File: config.mk
export PLATFORM = asap7
export DESIGN_NAME = fetch_unit_flat
export DESIGN_NICKNAME = d
export VERILOG_FILES = /design/src/rtl/fetch_unit_if.sv /design/src/rtl/fetch_unit.sv /design/src/flat_wrapper.sv
export SDC_FILE = /design/constraint.sdc
export NUM_CORES = 1
export LEC_CHECK = 0
export BUFFER_PORTS_ARGS = -buffer_cell BUFx3_ASAP7_75t_R
export CAP_MARGIN = 20
export CORE_ASPECT_RATIO = 1.1
export CORE_MARGIN = 1
export CORE_UTILIZATION = 60
export CORNER = TC
export DETAILED_ROUTE_END_ITERATION = 8
export PLACE_DENSITY = 0.92
export SYNTH_ARGS = -nofsm -noshare
export SYNTH_HDL_FRONTEND = slang
export SYNTH_SLANG_ARGS = --single-unit
File: constraint.sdc
# times in ps, capacitances in fF
create_clock -name clk -period 1420 [get_ports clk]
set_input_delay 213 -clock clk [delete_from_list [all_inputs] [get_ports clk]]
set_output_delay 213 -clock clk [all_outputs]
set_load 0.5 [all_outputs]
File: src/rtl/fetch_unit_if.sv
// Fetch unit bus: hazard-unit controls, instruction BRAM port and ID-side outputs.
interface fetch_unit_if;
  logic        pc_set;
  logic [31:0] pc_set_target;
  logic        pc_stall;
  logic        IF1_IF2_stall;
  logic        IF1_IF2_flush;
  logic        IF2_ID_stall;
  logic        IF2_ID_flush;
  logic [31:0] imem_addr;
  logic [31:0] imem_rdata;
  logic [31:0] pc_if1;
  logic [31:0] inst_id;
  logic [31:0] pc_id;
  logic        valid_id;

  modport master (
    input  pc_set,
    input  pc_set_target,
    input  pc_stall,
    input  IF1_IF2_stall,
    input  IF1_IF2_flush,
    input  IF2_ID_stall,
    input  IF2_ID_flush,
    input  imem_rdata,
    output imem_addr,
    output pc_if1,
    output inst_id,
    output pc_id,
    output valid_id
  );

  modport slave (
    output pc_set,
    output pc_set_target,
    output pc_stall,
    output IF1_IF2_stall,
    output IF1_IF2_flush,
    output IF2_ID_stall,
    output IF2_ID_flush,
    output imem_rdata,
    input  imem_addr,
    input  pc_if1,
    input  inst_id,
    input  pc_id,
    input  valid_id
  );
endinterface

File: src/rtl/fetch_unit.sv
// Two-stage (IF1/IF2) instruction fetch front end over a synchronous BRAM,
// with a hold buffer that preserves the IF2 instruction across stalls.
module fetch_unit #(
  parameter logic [31:0] RESET_PC = 32'h0000_0000,
  parameter logic [31:0] NOP_INST = 32'h0000_0013
) (
  input logic          clk,
  input logic          rst,
  fetch_unit_if.master bus
);

  logic [31:0] pc_q;
  logic [31:0] pc_if2;
  logic        valid_if2;
  logic [31:0] hold_inst;
  logic        hold_valid;
  logic [31:0] inst_q;
  logic [31:0] pc_id_q;
  logic        valid_q;
  logic [31:0] inst_if2;

  assign bus.imem_addr = pc_q;
  assign bus.pc_if1    = pc_q;
  assign bus.inst_id   = inst_q;
  assign bus.pc_id     = pc_id_q;
  assign bus.valid_id  = valid_q;

  assign inst_if2 = hold_valid ? hold_inst
                               : bus.imem_rdata;

  always_ff @(posedge clk or posedge rst) begin
    if (rst) begin
      pc_q <= RESET_PC;
    end else if (bus.pc_set) begin
      pc_q <= {bus.pc_set_target[31:2], 2'b00};
    end else if (!bus.pc_stall) begin
      pc_q <= pc_q + 32'd4;
    end
  end

  always_ff @(posedge clk or posedge rst) begin
    if (rst) begin
      pc_if2    <= 32'h0;
      valid_if2 <= 1'b0;
    end else if (bus.IF1_IF2_flush) begin
      valid_if2 <= 1'b0;
    end else if (!bus.IF1_IF2_stall) begin
      pc_if2    <= pc_q;
      valid_if2 <= 1'b1;
    end
  end

  // The BRAM re-reads every edge, so the first stalled edge snapshots
  // the data before the latched address moves on.
  always_ff @(posedge clk or posedge rst) begin
    if (rst) begin
      hold_inst  <= 32'h0;
      hold_valid <= 1'b0;
    end else if (bus.IF1_IF2_flush || !bus.IF1_IF2_stall) begin
      hold_valid <= 1'b0;
    end else if (!hold_valid) begin
      hold_inst  <= bus.imem_rdata;
      hold_valid <= 1'b1;
    end
  end

  always_ff @(posedge clk or posedge rst) begin
    if (rst) begin
      inst_q  <= NOP_INST;
      pc_id_q <= 32'h0;
      valid_q <= 1'b0;
    end else if (bus.IF2_ID_flush) begin
      inst_q  <= NOP_INST;
      pc_id_q <= 32'h0;
      valid_q <= 1'b0;
    end else if (!bus.IF2_ID_stall) begin
      inst_q  <= valid_if2 ? inst_if2 : NOP_INST;
      pc_id_q <= pc_if2;
      valid_q <= valid_if2;
    end
  end

endmodule
File: src/flat_wrapper.sv
// flat-port wrapper written by rule: the top's interface ports become plain ports
module fetch_unit_flat 
#(
  parameter logic [31:0] RESET_PC = 32'h0000_0000,
  parameter logic [31:0] NOP_INST = 32'h0000_0013
)
  (clk, rst, bus_pc_set, bus_pc_set_target, bus_pc_stall, bus_IF1_IF2_stall, bus_IF1_IF2_flush, bus_IF2_ID_stall, bus_IF2_ID_flush, bus_imem_rdata, bus_imem_addr, bus_pc_if1, bus_inst_id, bus_pc_id, bus_valid_id);
  fetch_unit_if bus_i ();
  input logic clk;
  input logic rst;
  input wire logic [$bits(bus_i.pc_set)-1:0] bus_pc_set;
  input wire logic [$bits(bus_i.pc_set_target)-1:0] bus_pc_set_target;
  input wire logic [$bits(bus_i.pc_stall)-1:0] bus_pc_stall;
  input wire logic [$bits(bus_i.IF1_IF2_stall)-1:0] bus_IF1_IF2_stall;
  input wire logic [$bits(bus_i.IF1_IF2_flush)-1:0] bus_IF1_IF2_flush;
  input wire logic [$bits(bus_i.IF2_ID_stall)-1:0] bus_IF2_ID_stall;
  input wire logic [$bits(bus_i.IF2_ID_flush)-1:0] bus_IF2_ID_flush;
  input wire logic [$bits(bus_i.imem_rdata)-1:0] bus_imem_rdata;
  output wire logic [$bits(bus_i.imem_addr)-1:0] bus_imem_addr;
  output wire logic [$bits(bus_i.pc_if1)-1:0] bus_pc_if1;
  output wire logic [$bits(bus_i.inst_id)-1:0] bus_inst_id;
  output wire logic [$bits(bus_i.pc_id)-1:0] bus_pc_id;
  output wire logic [$bits(bus_i.valid_id)-1:0] bus_valid_id;
  assign bus_i.pc_set = bus_pc_set;
  assign bus_i.pc_set_target = bus_pc_set_target;
  assign bus_i.pc_stall = bus_pc_stall;
  assign bus_i.IF1_IF2_stall = bus_IF1_IF2_stall;
  assign bus_i.IF1_IF2_flush = bus_IF1_IF2_flush;
  assign bus_i.IF2_ID_stall = bus_IF2_ID_stall;
  assign bus_i.IF2_ID_flush = bus_IF2_ID_flush;
  assign bus_i.imem_rdata = bus_imem_rdata;
  assign bus_imem_addr = bus_i.imem_addr;
  assign bus_pc_if1 = bus_i.pc_if1;
  assign bus_inst_id = bus_i.inst_id;
  assign bus_pc_id = bus_i.pc_id;
  assign bus_valid_id = bus_i.valid_id;
  fetch_unit #(.RESET_PC(RESET_PC), .NOP_INST(NOP_INST)) u_core (.clk(clk), .rst(rst), .bus(bus_i));
endmodule
# ---- After elaboration in Yosys (flattened, before gate mapping)
# Cells that the tools add are included.
dict set report word_totals {
  reg_bits 163
  out_inout_bits 129
  elab_cells 30
}
dict set report op_classes {
  add_sub_neg 1
  eq_ne 3
  n_mux 13
  bitwise 2
  n_reduce_logical 3
}
# operator count
set op_table {}
lappend op_table {{32-bit 2-to-1 mux} 8}
lappend op_table {{32-bit by 3-bit adder with 32-bit output (second input constant)} 1}
lappend op_table {{1-bit 2-to-1 mux} 5}
lappend op_table {{2-bit by 1-bit inequality test with 1-bit output (second input constant)} 2}
lappend op_table {{2-bit inequality test (second input constant)} 1}
lappend op_table {{1-bit inverter} 2}
lappend op_table {{2-bit AND reduction} 1}
lappend op_table {{1-bit logical NOT} 1}
lappend op_table {{1-bit logical OR} 1}

# ---- Logic depth before layout (Yosys ltp)
# Gate-level depths: netlist (run 1).
dict set report logic_depth {
  ltp_word 4
  ltp_mapped 6
}

# ---- Least setup slack after synthesis (run 1)
# Ideal clock, no wire load.
dict set report synth_timing {
  path_type {input port to flip-flop}
  start {input port bus_pc_stall}
  end {register u_core.pc_q[12] (netlist: u_core.bus.imem_addr[12])}
  setup_ps 8.5
  arrival_time_ps 373.7
  required_ps 1411.5
  setup_slack_ps 1037.8
  cell_stages 4
  n_path_buf 0
  cell_sequence {OR3x1 > OR4x1 > OR4x1 > OA211x2}
}
dict set report synth_between {
  elab_chain_len 1
}
# item line
set synth_rtl {}
lappend synth_rtl {{start, declared} flat_wrapper.sv:13} ;# input wire logic [$bits(bus_i.pc_stall)-1:0] bus_pc_stall;
lappend synth_rtl {{2-bit inequality test (no line)} --}
lappend synth_rtl {{end signal, assigned} fetch_unit.sv:35} ;# pc_q <= {bus.pc_set_target[31:2], 2'b00};
lappend synth_rtl {{end signal, assigned} fetch_unit.sv:37} ;# pc_q <= pc_q + 32'd4;
lappend synth_rtl {{end, declared} fetch_unit.sv:12} ;# logic [31:0] pc_q;
# Every way passes these cells.
# A chain may end at the register's enable or synchronous reset.

# ---- Worst setup path after layout (run 1)
dict set report layout_timing {
  start {register u_core.pc_q[24] (netlist: u_core.bus.imem_addr[24])}
  end {output port bus_pc_if1[24]}
}
# item line
set layout_lines {}
lappend layout_lines {{end, declared} flat_wrapper.sv:20} ;# output wire logic [$bits(bus_i.pc_if1)-1:0] bus_pc_if1;
# No word-level cell between the ends.

==> summary.txt, run 1 <==
Min path
  • HP Class: reg -> reg

Route
  • Drt wl/cell: 1.80 um
  • Final ANT Viol Nets: 0
  • First DRT Iteration DRCs: 191
  • First drt pass iteration count: 4
  • # DRC: 0
  • Vias: 8206
  • Routed wire length: 2.22 mm
  • Via density: 6.63

Floorplanning
  • Initial Utilization: 0.608
  • IO Count: 201
  • Die height: 16.7 um
  • Die extent in x: 15.4 um
  • Core ar.: 194 um2
  • Row cnt: 54
  • Area of the die: 256 um2

Synthesis
  • Top post-synthesis cells by area: DFFASRHQNx1, NAND2x1, OA21x2
  • Largest family of logic cells by synthesized area: compound AO/OA/AOI/OAI gates
  • Adder-Cell Fraction of Synth Area: 0
  • Async SR Flop Fraction: 1.00
  • Syn Inst Count: 825
  • Post-Syn Area: 118 um2
  • Synthesis-stage register bit count: 158
  • Most frequent cell after synthesis: DFFASRHQNx1
  • Complex-gate fraction of the synthesized area: 0.208
  • Post-synthesis xor/xnor area fraction: 0.00681
  • Avg Synthesized Cell Area: 0.143 um2
  • Simple logic cell fraction of the synthesized area: 0.172
  • Yosys cell types: 29
  • Dominant cell type by area after synthesis: DFFASRHQNx1
  • Share of the synthesized area in the top cell type: 0.508
  • Main flop type after synthesis: DFFASRHQNx1
  • Seq/Total Area, Yosys: 0.508
  • Synth warnings: 1
  • Post-synth top cells: DFFASRHQNx1, INVx1, NAND2x1, BUFx2, OA21x2

Timing
  • Fin crit share: 0.313
  • Max Transition Viols Final: 0
  • Final Hold Fails: 0
  • Setup violations, final: 0
  • Post-route setup TNS: 0 ps
  • Max Clock Freq: 2250 MHz
  • Worst-margin pin slew: 222 ps
  • RSZ-0062 raised after global routing: no
  • Min Hold Slack: 55.7 ps
  • Clk_skew: 5.91 ps
  • Fin crit period: 444 ps
  • Rel. slew slack: 0.306

GRT
  • Largest net degree at the start of global routing: 92
  • GRT Util Overall: 0.107
  • GR Util M2: 0.249
  • Vias in the first global route: 7571
  • Busiest grt layer: M2
  • First-pass GRT wire length: 3.63 mm
  • Grt ovf: 0
  • M4 Use GR: 0.0446
  • GRT M3 Usage: 0.211

Worst setup path
  • Worst EP arrival: 231 ps
  • WP data required: 1207 ps
  • Crit Path Max Fanout: 9
  • Crit start category: register
  • Critical Path Max Stage Delay: 91 ps
  • CP Cell Sequence: INVx1 -> BUFx3
  • Slowest CP cell: DFFASRHQNx1
  • Element type at the critical path end: primary output
  • Critical path type: reg -> out

Power and ir drop
  • Largest vdd supply drop: 0.000783 V
  • Leak Pwr: 97.2 nW
  • Cell Pwr Density: 2160 nW/um2

Final layout
  • Ant. Diodes: 0
  • Layout fillers: 912
  • Area of the multi-input gates: 45.5 um2
  • P&R area growth vs syn: 22.5%
  • Finished Cell Area: 144 um2
  • Nets: 1188
  • Fraction of layout cells with a size suffix above 1: 0.342
  • Sequential Area: 59.9 um2

CTS
  • CTS resizes: 0
  • Total CTS buffers: 17
  • Worst-path clk slew: 17 ps
  • Bufs on Longest Clock Path: 2
  • Post-CTS setup buffers: 0
  • Clock Latency Late Sink: 84 ps
  • Clock Sink Count: 158
  • H-tree depth: 4
  • CTS tree: built
  • CTS Hold Buffers Added: 0
  • Root buf cell: BUFx4

Place
  • Post-place instance area: 139 um2
  • Estimated wirelength of the detail-placed design: 1.58 mm
  • Routability cong.: 0.557
  • Port bufs: 194

Job
  • Max cap viols: 0

Status
  • Outcome: finished clean
==> critical path: cells and delay by family, from the launching register on <==
| kind | cells | cell delay [ps] |
|---|---|---|
| flip-flops | 1 | 91 |
| buffers and inverters | 2 | 55 |
==> cells in the final DEF, fill, tap and decap left out, types with 29 or more instances in the layout <==
| cell | n |
|---|---|
| AO21x1 | 46 |
| BUFx3 | 200 |
| DFFASRHQNx1 | 158 |
| INVx1 | 130 |
| NAND2x1 | 99 |
| NOR2x1 | 40 |
| OA211x2 | 45 |
| OA21x2 | 64 |
| OAI22x1 | 29 |
| TIEHIx1 | 158 |
==> routing by layer <==
layer / routed length [um] / vias to the layer above
M1: - / 3085
M2: 753 / 4444
M3: 1110 / 591
M4: 297 / 86
M5: 64 / 0
M6: 0 / 0
M7: 0 / -
==> cell families after synthesis <==
kind of cell,after synthesis
simple gates,224
buf+inv,220
compound gates,216
flops,158
xor+xnor,5
other cells,2
==> final cells by class <==
type,instances,area share
clock buffer,21,0.0275
sequential,158,0.415
tap,108,0.0218
timing repair buffer,201,0.122
tie,162,0.0491
inverter,131,0.0400
clock inverter,11,0.00839
multi-input combinational,445,0.316
==> report_power, final <==
part | internal (mW) | total [mW] | switching (mW)
clock | 0.0608 | 0.113 | 0.0522
sequential | 0.118 | 0.130 | 0.0120
combinational | 0.0368 | 0.0687 | 0.0318
total | 0.215 | 0.311 | 0.0960
==> through the flow <==
step / setup WS [ps] / power, mW / cells / utilization
floorplan: 603 / 0.181 / 985 / -
global placement: 938 / 0.199 / 1205 / 0.718
detailed placement: 933 / 0.200 / 1205 / 0.718
CTS: 974 / 0.313 / 1237 / 0.745
global route: 967 / 0.321 / 1237 / 0.745
finish: 976 / 0.311 / 1237 / 0.745
==> sequential cells by signal, summed over array words and instances (netlist names) <==
register	count
u_core.bus.pc_id	31
u_core.valid_if2	1
u_core.bus.inst_id	32
u_core.bus.imem_addr	30
u_core.hold_valid	1
u_core.hold_inst	32
u_core.pc_if2	30
u_core.bus.valid_id	1
==> path summary, 6_finish.rpt <==
check / endpoint / slack [ps] / start / cells past startpoint
max: bus_pc_if1[24] / 976 / u_core.bus.imem_addr[24]$_DFFE_PP0P_ / 2
min: u_core.bus.inst_id[31]$_DFFE_PP0P_ / 56 / u_core.bus.inst_id[31]$_DFFE_PP0P_ / 1
max reg2reg: u_core.bus.imem_addr[23]$_DFFE_PP0P_ / 1050 / u_core.bus.imem_addr[11]$_DFFE_PP0P_ / 4
min reg2reg: u_core.bus.inst_id[31]$_DFFE_PP0P_ / 56 / u_core.bus.inst_id[31]$_DFFE_PP0P_ / 1
max in group asynchronous: u_core.bus.pc_id[16]$_DFFE_PP0P_ / 1112 / rst / 3
min in group asynchronous: u_core.hold_inst[25]$_DFFE_PP0N_ / 157 / rst / 2
(Power assumes the default switching activity.)
==> run 2, diff against run 1 <==
CORE_UTILIZATION = 56   (was 60)
PLACE_DENSITY = 0.87   (was 0.92)
clock period = 460 ps   (was 1420 ps; I/O delays follow)
==> summary.txt, run 2 (synthesis results as in run 1) <==
Power and ir drop
  • Power share of the sequential group: 0.415
  • P_int: 657 uW
  • Largest vdd supply drop: 0.00315 V
  • Clock Power Share: 0.363
  • Leak Pwr: 99.0 nW
  • Cell Pwr Density: 6600 nW/um2
  • Comb pwr share: 0.222
  • Total power: 963 uW
  • Net Sw Frac: 0.318
  • Switching power: 306 uW

Floorplanning
  • IO Count: 201
  • Die extent in x: 15.8 um
  • Initial Utilization: 0.566
  • Core ar.: 208 um2
  • Row cnt: 56
  • Area of the die: 272 um2
  • Die height: 17.2 um

CTS
  • H-tree depth: 4
  • Total CTS buffers: 17
  • Clock Sink Count: 158
  • CTS tree: built
  • Clock Latency Late Sink: 84 ps
  • Post-CTS setup buffers: 0
  • Root buf cell: BUFx4
  • Bufs on Longest Clock Path: 2
  • Worst-path clk slew: 17 ps

Worst setup path
  • Slowest CP cell: OR5x1
  • Worst EP arrival: 451 ps
  • WP data required: 536 ps
  • Element type at the critical path end: register
  • Crit Path Max Fanout: 19
  • Critical Path Max Stage Delay: 110 ps
  • CP Cell Sequence: OR4x1 -> OR5x1 -> BUFx3 -> OR2x2 -> OA211x2
  • Setup crit start: u_core.bus.imem_addr[11]$_DFFE_PP0P_
  • Crit start category: register
  • Worst flop-to-flop path startpoint: u_core.bus.imem_addr[11]$_DFFE_PP0P_
  • Critical path type: reg -> reg

Status
  • Outcome: finished clean

Timing
  • Worst-margin pin slew: 220 ps
  • Final Hold Fails: 0
  • Setup violations, final: 0
  • Fin crit period: 375 ps
  • Min Hold Slack: 0.0474 ps
  • Worst Slack Setup Final: 84.6 ps
  • Rel. slew slack: 0.312
  • Fin crit share: 0.816
  • Max Clock Freq: 2660 MHz
  • Max Transition Viols Final: 0
  • RSZ-0062 raised after global routing: no
  • Clk_skew: 5.39 ps
  • Post-route setup TNS: 0 ps

Place
  • Estimated wirelength of the detail-placed design: 1.58 mm
  • Dpl ws: 93.2 ps
  • Routability cong.: 0.544
  • Port bufs: 194

Route
  • First drt pass iteration count: 4
  • M4 WL: 294 um
  • DRT M2 WL: 724 um
  • # DRC: 0
  • First DRT Iteration DRCs: 181
  • Routed wire length: 2.20 mm
  • Drt wl/cell: 1.75 um
  • Final ANT Viol Nets: 0
  • Via density: 6.47
  • M3 wire length: 1.11 mm
  • Vias: 8131

Final layout
  • Fraction of layout cells with a size suffix above 1: 0.351
  • Ant. Diodes: 0
  • Nets: 1203
  • Most frequent cells in the layout: BUFx3, DFFASRHQNx1, TIEHIx1
  • Sequential Area: 59.9 um2
  • Most common cell after layout, fill and taps aside: BUFx3
  • Final core utilization: 0.701
  • Layout fillers: 993
  • P&R area growth vs syn: 23.9%
  • Area of the multi-input gates: 45.5 um2

GRT
  • GRT Util Overall: 0.0994
  • Grt ovf: 0
  • Vias in the first global route: 7624
  • First-pass GRT wire length: 3.59 mm
  • Largest net degree at the start of global routing: 70

Job
  • Max cap viols: 0

Min path
  • HP Class: in -> async
-- run 2: cell types whose count changed in the layout (fill, tap and decap cells not counted), sizes merged --
cell / before / now
CKINVDC: 1 / 2
BUF: 222 / 235
INV: 141 / 142
-- run 2: metal layers --
layer,GRT usage,part of all wire,vias up
M5,0.0295,0.031,0
M2,0.222,0.33,4388
M1,-,-,3115
M7,0,0,-
M3,0.200,0.50,533
M4,0.0390,0.13,95
M6,0,0,0
-- run 2: path summary, 6_finish.rpt --
path | end | slack [ps] | depth (start not counted)
max | u_core.bus.imem_addr[27]$_DFFE_PP0P_ | 85 | 5
min | u_core.hold_inst[24]$_DFFE_PP0N_ | 0.05 | 2
max reg2reg | u_core.bus.imem_addr[27]$_DFFE_PP0P_ | 85 | 5
min reg2reg | u_core.bus.inst_id[29]$_DFFE_PP0P_ | 56 | 1
max in group asynchronous | u_core.pc_if2[31]$_DFFE_PP0P_ | 296 | 3
min in group clk | u_core.hold_inst[31]$_DFFE_PP0N_ | 5 | 2
-- run 2: area by class of cell --
class | count | area share
inverters | 131 | 0.0396
tie cells | 162 | 0.0485
well taps | 112 | 0.0224
clock buffers | 19 | 0.0248
clock inverters | 13 | 0.0120
flip-flops and latches | 158 | 0.410
repair buffers | 216 | 0.130
multi-input cells | 445 | 0.312
-- run 2: worst max-delay path, delay by kind of cell, from the launching register on --
kind                   cells  cell delay (ps)
AND/OR/NAND/NOR            3              193
flip-flops                 1               87
buffers and inverters      1               48
AO/OA/AOI/OAI              1               31
-- run 2: stage by stage --
stage / std cells / cell area, um2
after floorplan: 985 / 125
after detailed placement: 1214 / 140
final: 1256 / 146
after global placement: 1214 / 140
after global routing: 1256 / 146
after CTS: 1251 / 146
-- run 2: what timing repair did --
item,4_1_cts,5_1_grt
hold endpoints to repair,4,5
resized for setup,0,0
hold buffers,5,5
-- run 2: power by group through the flow --
stage	combinational (mW)	clock, mW	sequential [mW]
5_1_grt	0.226	0.365	0.402
3_5_place_dp	0.212	0	0.406
6_report	0.214	0.350	0.399
3_3_place_gp	0.210	0	0.405
2_1_floorplan	0.158	0	0.400
4_1_cts	0.214	0.353	0.399
==> run 3, diff against run 2 <==
ABC_AREA = 1   (was not set)
CORE_UTILIZATION = 50   (was 56)
PLACE_DENSITY = 0.82   (was 0.87)
clock period = 335 ps   (was 460 ps; I/O delays follow)
==> summary.txt, run 3 <==
Place
  • Dpl ws: 65.6 ps
  • Estimated wirelength of the detail-placed design: 1.86 mm
  • Placed instance count: 1241
  • Routability cong.: 0.537
  • Port bufs: 194

Final layout
  • Area of the multi-input gates: 49.3 um2
  • Final core utilization: 0.650
  • Post-Layout Cell Count: 1323
  • Ant. Diodes: 0
  • Sequential Area: 59.9 um2
  • Layout fillers: 1210
  • Most frequent cells in the layout: BUFx3, DFFASRHQNx1, TIEHIx1
  • Fraction of layout cells with a size suffix above 1: 0.285
  • P&R area growth vs syn: 27.0%
  • Most common cell after layout, fill and taps aside: BUFx3
  • Nets: 1264

Synthesis
  • Share of the synthesized area in the top cell type: 0.498
  • Main flop type after synthesis: DFFASRHQNx1
  • Seq/Total Area, Yosys: 0.498
  • Post-synthesis xor/xnor area fraction: 0.0150
  • Yosys cell types: 34
  • Post-synth top cells: DFFASRHQNx1, NOR2x1, AO21x1, INVx1, BUFx2
  • Complex-gate fraction of the synthesized area: 0.208
  • Adder-Cell Fraction of Synth Area: 0
  • Post-Syn Area: 120 um2
  • Most frequent cell after synthesis: DFFASRHQNx1
  • Async SR Flop Fraction: 1.00
  • Largest family of logic cells by synthesized area: compound AO/OA/AOI/OAI gates
  • Syn Inst Count: 834
  • Synthesis-stage register bit count: 158
  • Top post-synthesis cells by area: DFFASRHQNx1, NOR2x1, AO21x1
  • Simple logic cell fraction of the synthesized area: 0.186
  • Avg Synthesized Cell Area: 0.144 um2
  • Dominant cell type by area after synthesis: DFFASRHQNx1
  • Synth warnings: 1

Route
  • Via density: 6.52
  • DRT M2 WL: 842 um
  • M4 WL: 321 um
  • Vias: 8631
  • Drt wl/cell: 1.88 um
  • First DRT Iteration DRCs: 208
  • Routed wire length: 2.49 mm
  • Final ANT Viol Nets: 0
  • First drt pass iteration count: 3
  • # DRC: 0
  • M3 wire length: 1.25 mm

Floorplanning
  • Initial Utilization: 0.512
  • Die extent in x: 16.8 um
  • Row cnt: 59
  • Core ar.: 235 um2
  • IO Count: 201
  • Die height: 18.3 um
  • Area of the die: 307 um2

Timing
  • Final Hold Fails: 0
  • Worst Slack Setup Final: 49.2 ps
  • Fin crit period: 286 ps
  • Clk_skew: 6.14 ps
  • Max Transition Viols Final: 0
  • Post-route setup TNS: 0 ps
  • Fin crit share: 0.853
  • Rel. slew slack: 0.535
  • Worst-margin pin slew: 149 ps
  • Max Clock Freq: 3500 MHz
  • Setup violations, final: 0
  • RSZ-0062 raised after global routing: no

Worst setup path
  • Worst EP arrival: 236 ps
  • R2R setup slack: 60 ps
  • Critical Path Sink: bus_imem_addr[23]
  • Worst Reg2Reg Path Length in Cells: 6
  • Critical path type: reg -> out
  • Delay-heaviest family, CP: flip-flops
  • Setup crit start: u_core.bus.imem_addr[23]$_DFFE_PP0P_
  • Crit start category: register
  • Slowest CP cell: DFFASRHQNx1
  • Crit path buffers/inverters: 2
  • Element type at the critical path end: primary output
  • R2r endpoint: u_core.bus.imem_addr[18]$_DFFE_PP0P_
  • WP data required: 285 ps
  • CP Cell Sequence: INVx1 -> BUFx3
  • Critical Path Max Stage Delay: 77 ps
  • Worst flop-to-flop path startpoint: u_core.bus.imem_addr[2]$_DFFE_PP0P_
  • Crit Path Max Fanout: 5
  • Levels on crit path: 2

CTS
  • Total CTS buffers: 17
  • Clock Sink Count: 158
  • CTS resizes: 0
  • H-tree depth: 4
  • Worst-path clk slew: 18 ps
  • Post-CTS setup buffers: 0
  • CTS tree: built
  • Clock Latency Late Sink: 85 ps
  • CTS Hold Buffers Added: 43
  • Root buf cell: BUFx4
  • Bufs on Longest Clock Path: 2

Min path
  • HP Class: in -> reg
  • Critical hold path startpoint: bus_pc_set_target[4]

GRT
  • Grt ovf: 0
  • Largest net degree at the start of global routing: 62
  • GRT Util Overall: 0.0993
  • First-pass GRT wire length: 4.00 mm
  • Vias in the first global route: 7976

Power and ir drop
  • Net Sw Frac: 0.332
  • Largest vdd supply drop: 0.00352 V
  • Clock Power Share: 0.369
  • Switching power: 441 uW
  • Comb pwr share: 0.232
  • Power share of the sequential group: 0.399
  • Total power: 1.33 mW
  • P_int: 887 uW
  • Cell Pwr Density: 8700 nW/um2
  • Leak Pwr: 105 nW

Job
  • Max cap viols: 0

Status
  • Outcome: finished clean
==> run 3: cell type report <==
type	instances	area share
Clock buffer	20	0.0250
Clock inverter	12	0.0123
Inverter	111	0.0325
Multi-Input combinational cell	482	0.323
Sequential cell	158	0.392
Tap cell	118	0.0225
Tie cell	162	0.0464
Timing Repair Buffer	260	0.146
==> run 3: kinds of logic after synthesis <==
| logic type | after synthesis |
|---|---|
| buf+inv | 192 |
| flops | 158 |
| other cells | 2 |
| xor+xnor | 11 |
| compound gates | 236 |
| simple gates | 235 |
==> run 3: worst register-to-register path, stage by stage (launching register included) <==
cell	delay [ps]
DFFASRHQNx1	77
NOR2x2	39
NAND2x2	22
NOR2x2	24
NAND2x2	38
XOR2x1	32
AO21x2	22
==> run 3: power groups by stage <==
stage | Clock, mW | Sequential [mW] | Combinational, mW
after global placement | 0 | 0.538 | 0.295
after detailed placement | 0 | 0.539 | 0.299
after global routing | 0.512 | 0.534 | 0.326
after floorplan | 0 | 0.534 | 0.215
final | 0.490 | 0.530 | 0.308
after CTS | 0.496 | 0.530 | 0.308
==> run 3: per-layer routing <==
layer  global-route usage  share of wire  vias to the layer above
M6                      0              0                        0
M7                      0              0                        -
M3                  0.201           0.50                      645
M4                 0.0335           0.13                      103
M1                      -              -                     3244
M2                  0.227           0.34                     4639
M5                 0.0259          0.031                        0
==> run 3: worst min-delay path by stage <==
stage,to,slack [ps],cells after the start
final,u_core.bus.imem_addr[4]$_DFFE_PP0P_,4,3
after global routing,u_core.bus.inst_id[18]$_DFFE_PP0P_,0.06,3
after CTS,u_core.bus.imem_addr[10]$_DFFE_PP0P_,0.5,3
after detailed placement,u_core.bus.pc_id[16]$_DFFE_PP0P_,57,1
after global placement,u_core.bus.pc_id[24]$_DFFE_PP0P_,57,1
after floorplan,u_core.bus.pc_id[10]$_DFFE_PP0P_,55,1
==> run 3: stage by stage <==
stage               hold WS [ps]  instance area (um2)
floorplan                   54.8                  127
global placement            56.6                  143
detailed placement          56.8                  143
CTS                        0.504                  152
global route              0.0631                  153
finish                      3.86                  153
